==> src/rtl/clk_gate_pkg.sv <==
// Shared types and widths for the clock-gate enable controller.
package clk_gate_pkg;

  typedef enum logic [1:0] {
    StGated  = 2'd0,
    StWake   = 2'd1,
    StActive = 2'd2,
    StHold   = 2'd3
  } state_e;

  // Wake counter covers WAKE_CYC 1..15, idle counter covers IDLE_CYC 1..255.
  localparam int unsigned WakeCntW = 4;
  localparam int unsigned IdleCntW = 8;
  localparam int unsigned GateCntW = 16;

endpackage

==> src/rtl/sat_counter.sv <==
// Saturating event counter; holds at all-ones once full.
module sat_counter
  import clk_gate_pkg::*;
(
  input  logic                CLK,
  input  logic                RST,
  input  logic                INC,
  output logic [GateCntW-1:0] CNT
);

  logic [GateCntW-1:0] cnt_q, cnt_d;

  always_comb begin
    cnt_d = cnt_q;
    if (INC && (cnt_q != {GateCntW{1'b1}})) begin
      cnt_d = cnt_q + 1'b1;
    end
  end

  always_ff @(posedge CLK or posedge RST) begin
    if (RST) begin
      cnt_q <= '0;
    end else begin
      cnt_q <= cnt_d;
    end
  end

  assign CNT = cnt_q;

endmodule

==> src/rtl/clk_gate_ctrl.sv <==
// Request-driven clock-enable controller: wake delay, idle hold-off, override and gate counting.
module clk_gate_ctrl
  import clk_gate_pkg::*;
#(
  parameter int unsigned WAKE_CYC = 2,
  parameter int unsigned IDLE_CYC = 8
) (
  input  logic                CLK,
  input  logic                RST,
  input  logic                REQ,
  input  logic                FORCE_ON,
  output logic                CLK_EN,
  output logic                RDY,
  output logic [GateCntW-1:0] GATE_CNT
);

  localparam logic [WakeCntW-1:0] WakeLoad = WakeCntW'(WAKE_CYC - 1);
  localparam logic [IdleCntW-1:0] IdleLoad = IdleCntW'(IDLE_CYC - 1);

  state_e              state_q, state_d;
  logic [WakeCntW-1:0] wake_cnt_q, wake_cnt_d;
  logic [IdleCntW-1:0] idle_cnt_q, idle_cnt_d;
  logic                clk_en_q, clk_en_d;
  logic                rdy_q, rdy_d;
  logic                gate_inc;

  always_comb begin
    state_d    = state_q;
    wake_cnt_d = wake_cnt_q;
    idle_cnt_d = idle_cnt_q;
    unique case (state_q)
      StGated: begin
        if (REQ) begin
          state_d    = StWake;
          wake_cnt_d = WakeLoad;
        end
      end
      // A wake always runs to completion regardless of REQ.
      StWake: begin
        if (wake_cnt_q == '0) begin
          state_d = StActive;
        end else begin
          wake_cnt_d = wake_cnt_q - 1'b1;
        end
      end
      StActive: begin
        if (!REQ) begin
          state_d    = StHold;
          idle_cnt_d = IdleLoad;
        end
      end
      // REQ is checked first so a late request beats expiry of the hold-off.
      StHold: begin
        if (REQ) begin
          state_d    = StActive;
          idle_cnt_d = '0;
        end else if (idle_cnt_q == '0) begin
          state_d = StGated;
        end else begin
          idle_cnt_d = idle_cnt_q - 1'b1;
        end
      end
      default: state_d = StGated;
    endcase
  end

  // Outputs are registered from next state so every output is a flop.
  always_comb begin
    clk_en_d = (state_d != StGated) || FORCE_ON;
    rdy_d    = (state_d == StActive) || (state_d == StHold);
    gate_inc = (state_q == StHold) && (state_d == StGated);
  end

  always_ff @(posedge CLK or posedge RST) begin
    if (RST) begin
      state_q    <= StGated;
      wake_cnt_q <= '0;
      idle_cnt_q <= '0;
      clk_en_q   <= 1'b0;
      rdy_q      <= 1'b0;
    end else begin
      state_q    <= state_d;
      wake_cnt_q <= wake_cnt_d;
      idle_cnt_q <= idle_cnt_d;
      clk_en_q   <= clk_en_d;
      rdy_q      <= rdy_d;
    end
  end

  sat_counter u_gate_cnt (
    .CLK (CLK),
    .RST (RST),
    .INC (gate_inc),
    .CNT (GATE_CNT)
  );

  assign CLK_EN = clk_en_q;
  assign RDY    = rdy_q;

endmodule

==> config.mk <==
export PLATFORM = asap7
export DESIGN_NAME = clk_gate_ctrl
export DESIGN_NICKNAME = d
export VERILOG_FILES = /design/src/rtl/clk_gate_pkg.sv /design/src/rtl/sat_counter.sv /design/src/rtl/clk_gate_ctrl.sv
export SDC_FILE = /design/constraint.sdc
export NUM_CORES = 1
export LEC_CHECK = 0
export BUFFER_PORTS_ARGS = -buffer_cell BUFx2_ASAP7_75t_R
export CORE_ASPECT_RATIO = 1.1
export CORE_UTILIZATION = 65
export CORNER = TC
export CTS_BUF_LIST = BUFx8_ASAP7_75t_R
export DETAILED_ROUTE_END_ITERATION = 6
export GPL_ROUTABILITY_DRIVEN = 0
export HOLD_SLACK_MARGIN = 2.0
export PLACE_DENSITY = 0.85
export SLEW_MARGIN = 25
export SYNTH_ARGS = -nofsm -noshare
export SYNTH_HDL_FRONTEND = slang
export SYNTH_SLANG_ARGS = --single-unit
==> constraint.sdc <==
# times in ps, capacitances in fF
create_clock -name CLK -period 690 [get_ports CLK]
set_input_delay 34.5 -clock CLK [delete_from_list [all_inputs] [get_ports CLK]]
set_output_delay 34.5 -clock CLK [all_outputs]
set_load 3 [all_outputs]
-- After elaboration in Yosys (flattened, before gate mapping)
Cells that the tools add are included.
- register bits: 32
- input port bits: 4
- logic and storage cells: 45
- $add $sub $neg: 3
- equal/unequal tests: 10
- mux-type cells: 13
- reduce and logical (&&, ||, !) cells: 13
- operators by type and width (cell ; count):
    $mux 8 ; 3
    $add 16x1->16 const B ; 1
    $ne 16x16->1 const B ; 1
    $pmux 8 s2 ; 1
    $mux 2 ; 5
    $eq 2x2->1 const B ; 4
    $logic_not 8->1 ; 1
    $mux 4 ; 2
    $pmux 2 s4 ; 1
    $pmux 4 s2 ; 1
    $sub 8x1->8 const B ; 1
    $ne 2x2->1 const B ; 3
    $reduce_and 3->1 ; 2
    $reduce_bool 2->1 ; 3
    $logic_not 2->1 ; 2
    $logic_not 4->1 ; 1
    $sub 4x1->4 const B ; 1
    $ne 3x3->1 const B ; 1
    $eq 2x1->1 const B ; 1
    $logic_and 1x1->1 ; 2
    $logic_or 1x1->1 ; 2

-- Depth between registers and ports, before layout
Gate-level depths: netlist (run 1).
- word-level depth: 7
- mapped depth: 7
- gate-level depth less buffers: 5

-- By module
Synthesis (run 1) repeated with hierarchy kept, for this count alone.
- cells, all modules: 190
- area, all modules: 26.638 um^2
- by module, submodules not included (module ; instances ; cells each ; area an instance (um^2) ; seq. area each (um^2)):
    clk_gate_ctrl ; 1 ; 99 ; 13.399 ; 5.686
    sat_counter ; 1 ; 91 ; 13.239 ; 6.065

-- Least setup slack after synthesis (run 1)
Ideal clock, no wire load.
- path kind: register to register
- from: register idle_cnt_q[1]
- to: register u_gate_cnt.cnt_q[10], in the netlist u_gate_cnt.CNT[10]
- arrival: 293.8 ps
- data required time: 661.7 ps
- slack: 367.9 ps
- cell stages (with the launch flop): 7
- path buffers: 1
- period minus slack after synthesis: 322.1 ps
- cell sequence: DFFASRHQNx1 > AND5x2 > AND5x2 > AO21x2 > BUFx6f > AND4x1 > XNOR2x1
- cells in the longest elaborated chain, start to end: 7
- ends and longest elaborated chain (what ; RTL line ; text):
    start: declaration ; clk_gate_ctrl.sv:22 ; logic [IdleCntW-1:0] idle_cnt_q, idle_cnt_d;
    start signal: assignment ; clk_gate_ctrl.sv:84 ; idle_cnt_q <= idle_cnt_d;
    $logic_not 8->1 ; clk_gate_ctrl.sv:57 ; end else if (idle_cnt_q == '0) begin
    $mux 2 ; clk_gate_ctrl.sv:57 ;
    $mux 2 ; clk_gate_ctrl.sv:54 ; if (REQ) begin
    $pmux 2 s4 ; clk_gate_ctrl.sv:31 ; unique case (state_q)
    $logic_not 2->1 ; clk_gate_ctrl.sv:71 ; gate_inc = (state_q == StHold) && (state_d == StGated);
    $logic_and 1x1->1 ; clk_gate_ctrl.sv:71 ;
    $logic_and 1x1->1 ; sat_counter.sv:15 ; if (INC && (cnt_q != {GateCntW{1'b1}})) begin
    end signal: assignment ; sat_counter.sv:24 ; cnt_q <= cnt_d;
    end: declaration ; sat_counter.sv:11 ; logic [GateCntW-1:0] cnt_q, cnt_d;
No other way between the ends.
A chain may end at the register's enable or synchronous reset.

-- Worst setup path after layout (run 1)
- from: register idle_cnt_q[1]
- to: register u_gate_cnt.cnt_q[1], in the netlist u_gate_cnt.CNT[1]
Same word-level chain as after synthesis.

==> impl_metrics.yaml, run 1 <==
final_layout:
  final_area_um2: 30.2
  final_common_cell: "INVx1"
  postLayoutCoreUtil_pct: 83.3
  nets: 229
  drive_gt1_share_pct: 24.8
  fill_cells: 163
  final_cell_mix: "INVx1, DFFASRHQNx1, TIEHIx1, BUFx2, AND3x1"
  antennaDiodeCount: 0
  area_delta_synth_final_pct: 21.0
synth:
  synth_compound_area_share_pct: 14.7
  syn_area_um2: 24.9
  ys_ff_latch: 31
  synth_top_area_share_pct: 47.2
  synthAdderAreaFrac_pct: 0
  synth_xor_xnor_area_share_pct: 9.19
  synthFlopType: "DFFASRHQNx1"
  synth_comb_area_leader: "simple AND/OR/NAND/NOR gates"
  ys_top_cells_by_area: "DFFASRHQNx1, XNOR2x2, INVx1, AND3x1, AND4x1"
  synth.distinct_cells: 27
  avgSynthCellArea_um2: 0.147
  async_flop_share_pct: 100
  seq_area_frac_synth_pct: 47.2
  yosysWarnings: 1
  syn_inst: 170
  yosys.area.top_type: "DFFASRHQNx1"
  synth_simple_gate_area_share_pct: 20.7
floorplanning:
  die_area_um2: 67.1
  die_w_um: 7.90
  num_rows: 23
  die_h_um: 8.49
  io_pins: 22
  start_util_pct: 68.8
  core_area_um2: 36.2
timing:
  worst_pin_slew_ps: 82.6
  drv_slew: 0
  finClkSkew_ps: 1.81
  fin_ws_ps: 359
  setup-tns-final_ps: 0
  fin_crit_ps: 331
  period_share_pct: 47.9
  hold_viol: 0
  clock.fmax_mhz: 3020
  setup_viol: 0
  rsz0062_at_grt: "false"
  maxSlewHeadroom_pct: 74.2
clock_network:
  cts_hold_buf: 0
  clock_latency_ps: 47
  cts_max_path_buffers: 2
  cts_tree: "built"
  postCtsSetupBuffers: 0
  clkSlewWorstSetupHoldPaths_ps: 14
  post_cts_resized: 0
  h-tree-depth: 2
  cts_buffers: 5
  cts_root_buffer: "BUFx8"
  clock-sinks: 31
grt:
  grt_max_degree: 17
  grt_pass1_vias: 1639
  grt_pass1_wl_um: 737
  grtUsageTotal_pct: 8.90
  gr-total-overflow: 0
drt:
  dr.pass1.iters: 3
  vias_per_cell: 6.13
  route.detailed.drc: 0
  m3_length_um: 232
  drt-m2-wl_um: 134
  drt-total-wl_um: 424
  drt_iter0_drc: 21
  via_count: 1667
  route.antenna.remaining_nets: 0
  post_drt_wl_per_cell_um: 1.56
  wl_m4_um: 43
place:
  postPlaceCellArea_um2: 28.9
  preCtsSetupSlack_ps: 360
  dpl.hpwl_um: 319
  io_buffers: 21
pwr:
  vdd_ir_drop_max_v: 0.00696
  powerDensity_nw_per_um2: 9850
  leakagePower_nw: 19.5
worst_hold_path:
  hp-class: "in2async"
job:
  drv_cap: 0
critical_path:
  crit_path_end_kind: "flip-flop"
  worst-path-max-fanout: 16
  path_cells: "AND5x2 -> AND5x2 -> AO21x2 -> AND3x1 -> XNOR2x1"
  crit_type: "reg2reg"
  slowest_delay_ps: 82
  critPathArrivalTime_ps: 357
  cp_common_cell: "AND5x2"
  worst-endpoint-required_ps: 716
  cp_slowest_cell: "DFFASRHQNx1"
  start_kind: "flip-flop"
status:
  status: "complete, no violations"
-- logic make-up after synthesis --
group           after synthesis
compound gates               33
xor+xnor                     14
buf+inv                      39
flops                        31
other cells                   1
simple gates                 52
-- per-layer routing --
metal	track usage, %	part of all wire, %	vias to the layer above
M4	3.92	10	15
M6	0	0	0
M2	18.3	32	904
M7	0	0	-
M5	2.97	3.3	0
M3	18.4	55	113
M1	-	-	635
-- sequential cells by signal, indices dropped and copies added, names as in the netlist --
register        flops
CLK_EN              1
state_q             1
idle_cnt_q          8
u_gate_cnt.CNT     16
wake_cnt_q          4
RDY                 1
-- synthesized netlist by cell type (4+ instances only) --
library cell and number:
AOI21x1 6, NOR2x1 8, AND4x1 9, OA21x2 4, INVx1 33, DFFASRHQNx1 31, OR3x1 7, AO21x1 9
OAI21x1 6, XNOR2x2 11, NAND2x1 5, AND3x1 13
-- stage by stage --
stage | std cells | total power [mW] | hold slack, ps
after floorplan | 200 | 0.221 | 49.1
after global placement | 262 | 0.239 | 59.4
after detailed placement | 264 | 0.243 | 55.2
after CTS | 272 | 0.297 | 4.66
after global routing | 272 | 0.306 | 6.27
final | 272 | 0.297 | 3.63
-- layout make-up --
| type | count | area, µm² | share of cell area (%) |
|---|---|---|---|
| Inverter | 34 | 1.50 | 4.98 |
| Clock buffer | 7 | 1.22 | 4.06 |
| Tie cell | 31 | 1.36 | 4.50 |
| Timing Repair Buffer | 23 | 1.82 | 6.04 |
| Clock inverter | 1 | 0.0437 | 0.145 |
| Sequential cell | 31 | 11.8 | 39.0 |
| Tap cell | 46 | 1.34 | 4.45 |
| Multi-Input combinational cell | 99 | 11.1 | 36.8 |
-- worst paths after layout --
| path | slack, ps | cells after the start | startpoint | end |
|---|---|---|---|---|
| worst max register to register | 359 | 5 | idle_cnt_q[1] | u_gate_cnt.CNT[1] |
| min in group CLK | 15 | 2 | FORCE_ON | CLK_EN |
| worst min-delay path | 4 | 2 | RST | u_gate_cnt.CNT[14] |
| max in group asynchronous | 623 | 3 | RST | idle_cnt_q[7] |
| worst min register to register | 59 | 1 | wake_cnt_q[3] | wake_cnt_q[3] |
| worst max-delay path | 359 | 5 | idle_cnt_q[1] | u_gate_cnt.CNT[1] |
-- where the power goes --
group / leakage, nW / internal (mW) / switching [mW]
logic: 12.3 / 0.0587 / 0.0712
registers: 5.58 / 0.0833 / 0.0303
clock network: 1.70 / 0.0345 / 0.0189
total: 19.5 / 0.177 / 0.120
-- worst max-delay path: cells and delay by family, from the launching register on --
family / cells / cell delay (ps)
AOI/OAI and AO/OA: 1 / 50
xor gates and xnor gates: 1 / 25
DFF: 1 / 82
and+or+nand+nor: 3 / 150
Power figures use the tool's default switching activity.
==> run 2: changes to the inputs <==
--- a/config.mk
+++ b/config.mk
@@ -7,13 +7,13 @@
 export LEC_CHECK = 0
 export BUFFER_PORTS_ARGS = -buffer_cell BUFx2_ASAP7_75t_R
 export CORE_ASPECT_RATIO = 1.1
-export CORE_UTILIZATION = 65
+export CORE_UTILIZATION = 54
 export CORNER = TC
 export CTS_BUF_LIST = BUFx8_ASAP7_75t_R
 export DETAILED_ROUTE_END_ITERATION = 6
 export GPL_ROUTABILITY_DRIVEN = 0
 export HOLD_SLACK_MARGIN = 2.0
-export PLACE_DENSITY = 0.85
+export PLACE_DENSITY = 0.75
 export SLEW_MARGIN = 25
 export SYNTH_ARGS = -nofsm -noshare
 export SYNTH_HDL_FRONTEND = slang
==> constraint.sdc (replaced) <==
# times in ps, capacitances in fF
create_clock -name CLK -period 300 [get_ports CLK]
set_input_delay 15 -clock CLK [delete_from_list [all_inputs] [get_ports CLK]]
set_output_delay 15 -clock CLK [all_outputs]
set_load 3 [all_outputs]
==> run 2 against run 1 <==
Effect of this change:
- wire length is 0.47% higher
- first-iteration DRC count grew 33%
- critical path type unchanged
- cell count is 6.3% higher
- clock-buffer cell count shrank 1
- die area up 15%
- non-clock buffer count is 11 higher
- largest cell class unchanged
- highest routed layer unchanged
- cell area is 3.0% higher
==> impl_metrics.yaml, run 2 (same netlist as run 1, synthesis figures left out) <==
status:
  status: "complete, no violations"
pwr:
  power_frac_clock_pct: 16.4
  p_switching_mw: 0.281
  p_int_mw: 0.418
  comb_power_share_pct: 48.7
  leakagePower_nw: 20.4
  p_total_mw: 0.699
  vdd_ir_drop_max_v: 0.00445
  switching_share_pct: 40.2
  powerDensity_nw_per_um2: 22500
  seq_power_share_pct: 34.9
timing:
  period_share_pct: 95.7
  clock.fmax_mhz: 3480
  whs_ps: 2.02
  maxSlewHeadroom_pct: 71.3
  finClkSkew_ps: 2.17
  rsz0062_at_grt: "false"
  setup_viol: 0
  hold_viol: 0
  fin_crit_ps: 287
  drv_slew: 0
  setup-tns-final_ps: 0
  worst_pin_slew_ps: 91.9
critical_path:
  r2r_slack_ps: 13
  rr_startpoint: "idle_cnt_q[3]"
  critPathArrivalTime_ps: 316
  start_kind: "flip-flop"
  reg2reg_to: "u_gate_cnt.CNT[1]"
  rr_worst_depth: 5
  cp_common_cell: "AND5x2"
  worst_path_dominant_cell_family: "simple AND/OR/NAND/NOR gates"
  slowest_delay_ps: 65
  worst-path-max-fanout: 16
  worst-endpoint-required_ps: 329
  worst-path-buf-inv: 0
  crit_path_end_kind: "flip-flop"
  path_cells: "AND5x2 -> AND5x2 -> AO21x2 -> AND3x1 -> XNOR2x1"
  cp_slowest_cell: "DFFASRHQNx1"
  crit_type: "reg2reg"
floorplanning:
  die_w_um: 8.48
  die_h_um: 9.12
  io_pins: 22
  die_area_um2: 77.3
  start_util_pct: 55.2
  num_rows: 26
  core_area_um2: 45.1
final_layout:
  seqCellArea_um2: 11.8
  final_cell_mix: "INVx1, DFFASRHQNx1, TIEHIx1, BUFx2, AND3x1"
  antennaDiodeCount: 0
  multi_input_area_um2: 11.1
  fill_cells: 244
  postLayoutCoreUtil_pct: 68.8
  final_common_cell: "INVx1"
  nets: 240
  area_delta_synth_final_pct: 24.6
  largest_reg_flops: 16
  drive_gt1_share_pct: 28.7
clock_network:
  clock-sinks: 31
  postCtsSetupBuffers: 0
  cts_buffers: 5
  cts_hold_buf: 2
  h-tree-depth: 2
  clkSlewWorstSetupHoldPaths_ps: 14
  post_cts_resized: 0
  cts_tree: "built"
  clock_latency_ps: 47
  cts_max_path_buffers: 2
  cts_root_buffer: "BUFx8"
drt:
  m3_length_um: 235
  route.antenna.remaining_nets: 0
  post_drt_wl_per_cell_um: 1.47
  via_count: 1691
  dr.pass1.iters: 2
  wl_m4_um: 31
  vias_per_cell: 5.85
  route.detailed.drc: 0
  drt_iter0_drc: 28
  drt-m2-wl_um: 143
  drt-total-wl_um: 426
grt:
  grtUsageTotal_pct: 7.47
  grt_pass1_vias: 1685
  gr-total-overflow: 0
  grt_pass1_wl_um: 737
  grt_max_degree: 32
place:
  io_buffers: 21
  dpl.hpwl_um: 325
worst_hold_path:
  hp-class: "in2async"
job:
  drv_cap: 0
run 2: worst reg2reg max path, delay by kind of cell, from the launching register on:
family,cells,stage delay (ps)
and+or+nand+nor,3,132
DFF,1,65
AOI/OAI and AO/OA,1,48
xor gates and xnor gates,1,26
run 2: final cells by class:
type,instances,share of cell area [%]
Sequential cell,31,37.8
Multi-Input combinational cell,99,35.8
Timing Repair Buffer,34,8.50
Tap cell,52,4.88
Inverter,34,4.84
Tie cell,31,4.37
Clock buffer,6,3.38
Clock inverter,2,0.423
run 2: power groups by stage:
stage / logic [mW] / clock network, mW / registers (mW)
2_1_floorplan: 0.261 / 0 / 0.247
3_3_place_gp: 0.336 / 0 / 0.243
3_5_place_dp: 0.340 / 0 / 0.246
4_1_cts: 0.342 / 0.116 / 0.244
5_1_grt: 0.357 / 0.119 / 0.248
6_report: 0.341 / 0.115 / 0.243
run 2: per-layer routing:
| metal | track usage (%) | vias up | share of wire, % |
|---|---|---|---|
| M4 | 3.22 | 19 | 7.3 |
| M6 | 0 | 0 | 0 |
| M2 | 15.1 | 945 | 34 |
| M1 | - | 658 | - |
| M3 | 15.6 | 69 | 55 |
| M7 | 0 | - | 0 |
| M5 | 2.60 | 0 | 3.5 |
run 2: how the worst max path moves through the flow:
stage / slack [ps] / from / to / depth (start not counted)
after floorplan: -8 / idle_cnt_q[1] / u_gate_cnt.CNT[10] / 6
after global routing: 6 / idle_cnt_q[3] / u_gate_cnt.CNT[1] / 5
final: 13 / idle_cnt_q[3] / u_gate_cnt.CNT[1] / 5
after CTS: 13 / idle_cnt_q[3] / u_gate_cnt.CNT[1] / 5
after global placement: 17 / idle_cnt_q[3] / u_gate_cnt.CNT[13] / 5
after detailed placement: 11 / idle_cnt_q[3] / u_gate_cnt.CNT[1] / 5
run 2: through the flow:
| step | instance area, µm² | cells | setup WS, ps |
|---|---|---|---|
| floorplan | 26.2 | 200 | -8.41 |
| global placement | 29.7 | 279 | 17.4 |
| detailed placement | 29.7 | 279 | 10.5 |
| CTS | 31.1 | 289 | 13.2 |
| global route | 31.1 | 289 | 6.35 |
| finish | 31.1 | 289 | 12.9 |
==> run 3: changes to the inputs <==
--- a/config.mk
+++ b/config.mk
@@ -5,9 +5,10 @@
 export SDC_FILE = /design/constraint.sdc
 export NUM_CORES = 1
 export LEC_CHECK = 0
+export ABC_AREA = 1
 export BUFFER_PORTS_ARGS = -buffer_cell BUFx2_ASAP7_75t_R
 export CORE_ASPECT_RATIO = 1.1
-export CORE_UTILIZATION = 54
+export CORE_UTILIZATION = 55
 export CORNER = TC
 export CTS_BUF_LIST = BUFx8_ASAP7_75t_R
 export DETAILED_ROUTE_END_ITERATION = 6
==> run 3 against run 2 <==
Effect of this change:
- area after synthesis up 26%
- wire length rose by 19%
- sequential share of layout area decreased by 7.7 points
- power is 11% higher
- register-to-register slack lost 3 ps
- cell area increased by 26%
- worst setup slack lost 3.3 ps
- critical path type unchanged
- largest power group unchanged
- highest routed layer unchanged
==> impl_metrics.yaml, run 3 <==
pwr:
  p_total_mw: 0.777
  vdd_ir_drop_max_v: 0.00531
  powerDensity_nw_per_um2: 19900
  leakagePower_nw: 28.1
final_layout:
  final_area_um2: 39.0
  largest_reg_flops: 16
  nets: 311
  finalNonFillerCells: 366
  final_cell_mix: "INVx1, DFFASRHQNx1, TIEHIx1, NOR2x1, BUFx2"
  antennaDiodeCount: 0
  area_delta_synth_final_pct: 24.7
  drive_gt1_share_pct: 31.5
  final_common_cell: "INVx1"
drt:
  via_count: 2079
  wl_m4_um: 35
  drt-m2-wl_um: 193
  m3_length_um: 266
  vias_per_cell: 5.68
  post_drt_wl_per_cell_um: 1.39
  dr.pass1.iters: 2
  route.detailed.drc: 0
  drt_iter0_drc: 17
  route.antenna.remaining_nets: 0
  drt-total-wl_um: 508
critical_path:
  worst-path-max-fanout: 13
  critPathArrivalTime_ps: 319
  crit_type: "reg2reg"
  r2r_slack_ps: 10
  start_kind: "flip-flop"
  crit_path_end_kind: "flip-flop"
  worst-endpoint-required_ps: 329
place:
  dpl.hpwl_um: 392
  preCtsSetupSlack_ps: 4.73
  postPlaceCellArea_um2: 37.2
  dp.cells: 349
  io_buffers: 21
clock_network:
  clock_latency_ps: 46
  cts_tree: "built"
  clkSlewWorstSetupHoldPaths_ps: 14
  cts_root_buffer: "BUFx8"
  clock-sinks: 31
  cts_max_path_buffers: 2
  h-tree-depth: 2
  cts_buffers: 5
timing:
  drv_slew: 0
  whs_ps: 2.62
  clock.fmax_mhz: 3440
  maxSlewHeadroom_pct: 73.2
  hold_viol: 0
  fin_crit_ps: 290
  finClkSkew_ps: 1.74
  setup_viol: 0
  fin_ws_ps: 9.61
  period_share_pct: 96.8
  worst_pin_slew_ps: 85.8
grt:
  grt_max_degree: 23
  grt_pass1_wl_um: 861
  grtUsageTotal_pct: 7.27
  gr-total-overflow: 0
  grt_pass1_vias: 1979
floorplanning:
  core_area_um2: 55.8
  io_pins: 22
  num_rows: 29
  die_h_um: 9.91
  die_w_um: 9.19
  die_area_um2: 91.1
  start_util_pct: 56.1
synth:
  synth_common_cells: "INVx1, DFFASRHQNx1, NOR2x1, OAI21x1, AOI21x1"
  syn_area_um2: 31.3
  synth_top_area_share_pct: 37.5
  syn_inst: 226
  synth.most_common_cell: "INVx1"
  synth.distinct_cells: 27
  yosys.area.top_type: "DFFASRHQNx1"
  ys_top_cells_by_area: "DFFASRHQNx1, NOR2x1, OAI21x1, AOI21x1, XOR2x2"
  avgSynthCellArea_um2: 0.139
  async_flop_share_pct: 100
  ys_ff_latch: 31
  synthFlopType: "DFFASRHQNx1"
  seq_area_frac_synth_pct: 37.5
  yosysWarnings: 1
worst_hold_path:
  hp-class: "in2async"
status:
  status: "complete, no violations"
job:
  drv_cap: 0
==> run 3: cell types whose count changed after synthesis, sizes merged, moves of 12 or more <==
cell	previous run	this run
NOR2	8	32
NAND2	5	20
OAI21	6	20
XNOR2	14	0
XOR2	0	13
AOI21	6	18
==> run 3: cell families (layout without fill, tap and decap cells) <==
group           Yosys count  in the layout  synth area share, %
simple gates             83             83                 28.9
compound gates           56             56                 19.7
buf+inv                  42             94                 7.08
flops                    31             31                 37.5
xor+xnor                 13             13                 6.66
other cells               1             31                0.140
==> run 3: worst paths after layout <==
path,start,to,cells past startpoint
worst max-delay path,RDY,u_gate_cnt.CNT[8],8
worst min-delay path,RST,u_gate_cnt.CNT[8],3
worst max register to register,RDY,u_gate_cnt.CNT[8],8
worst min register to register,u_gate_cnt.CNT[15],u_gate_cnt.CNT[15],1
max in group asynchronous,RST,RDY,4
min in group CLK,REQ,idle_cnt_q[1],4
==> run 3: power by group <==
part	leakage (nW)	switching, mW	internal, mW
combinational	21.6	0.274	0.193
sequential	5.16	0.0436	0.165
clock	1.30	0.0431	0.0586
total	28.1	0.361	0.416
==> run 3: repair_timing <==
item	in CTS	in global routing
gates resized for setup	0	2
hold buffers	2	0
endpoints found under the hold margin	10	0
setup buffers	0	7
setup endpoints to repair	0	16
==> run 3: area by class of cell <==
cell class	count	area [µm²]
Tap cell	58	1.69
Inverter	39	1.90
Clock buffer	5	0.875
Clock inverter	3	0.146
Multi-Input combinational cell	152	17.4
Timing Repair Buffer	47	3.92
Fill cell	305	16.8
Sequential cell	31	11.8
Tie cell	31	1.36
==> run 3: stage by stage <==
| stage | TNS, ps | utilization [%] |
|---|---|---|
| after detailed placement | 0 | 66.6 |
| after CTS | 0 | 68.7 |
| final | 0 | 70.0 |
| after floorplan | 0 | - |
| after global placement | 0 | 66.6 |
| after global routing | -0.358 | 70.0 |
==> run 3: worst max-delay path: stages, from the launching register on <==
cell and delay [ps]:
DFFASRHQNx1 81, INVx4 17, AO21x1 32, AOI21x1 27, NOR2x1 30, NAND2x2 19, BUFx6f 29, NOR3x1 21
NOR2x1 12
==> run 3: layer usage <==
layer | GRT usage [%] | up-vias | part of all wire [%]
M1 | - | 849 | -
M2 | 15.4 | 1142 | 38
M3 | 15.7 | 73 | 52
M4 | 2.39 | 15 | 6.9
M5 | 1.91 | 0 | 2.4
M6 | 0 | 0 | 0
M7 | 0 | - | 0
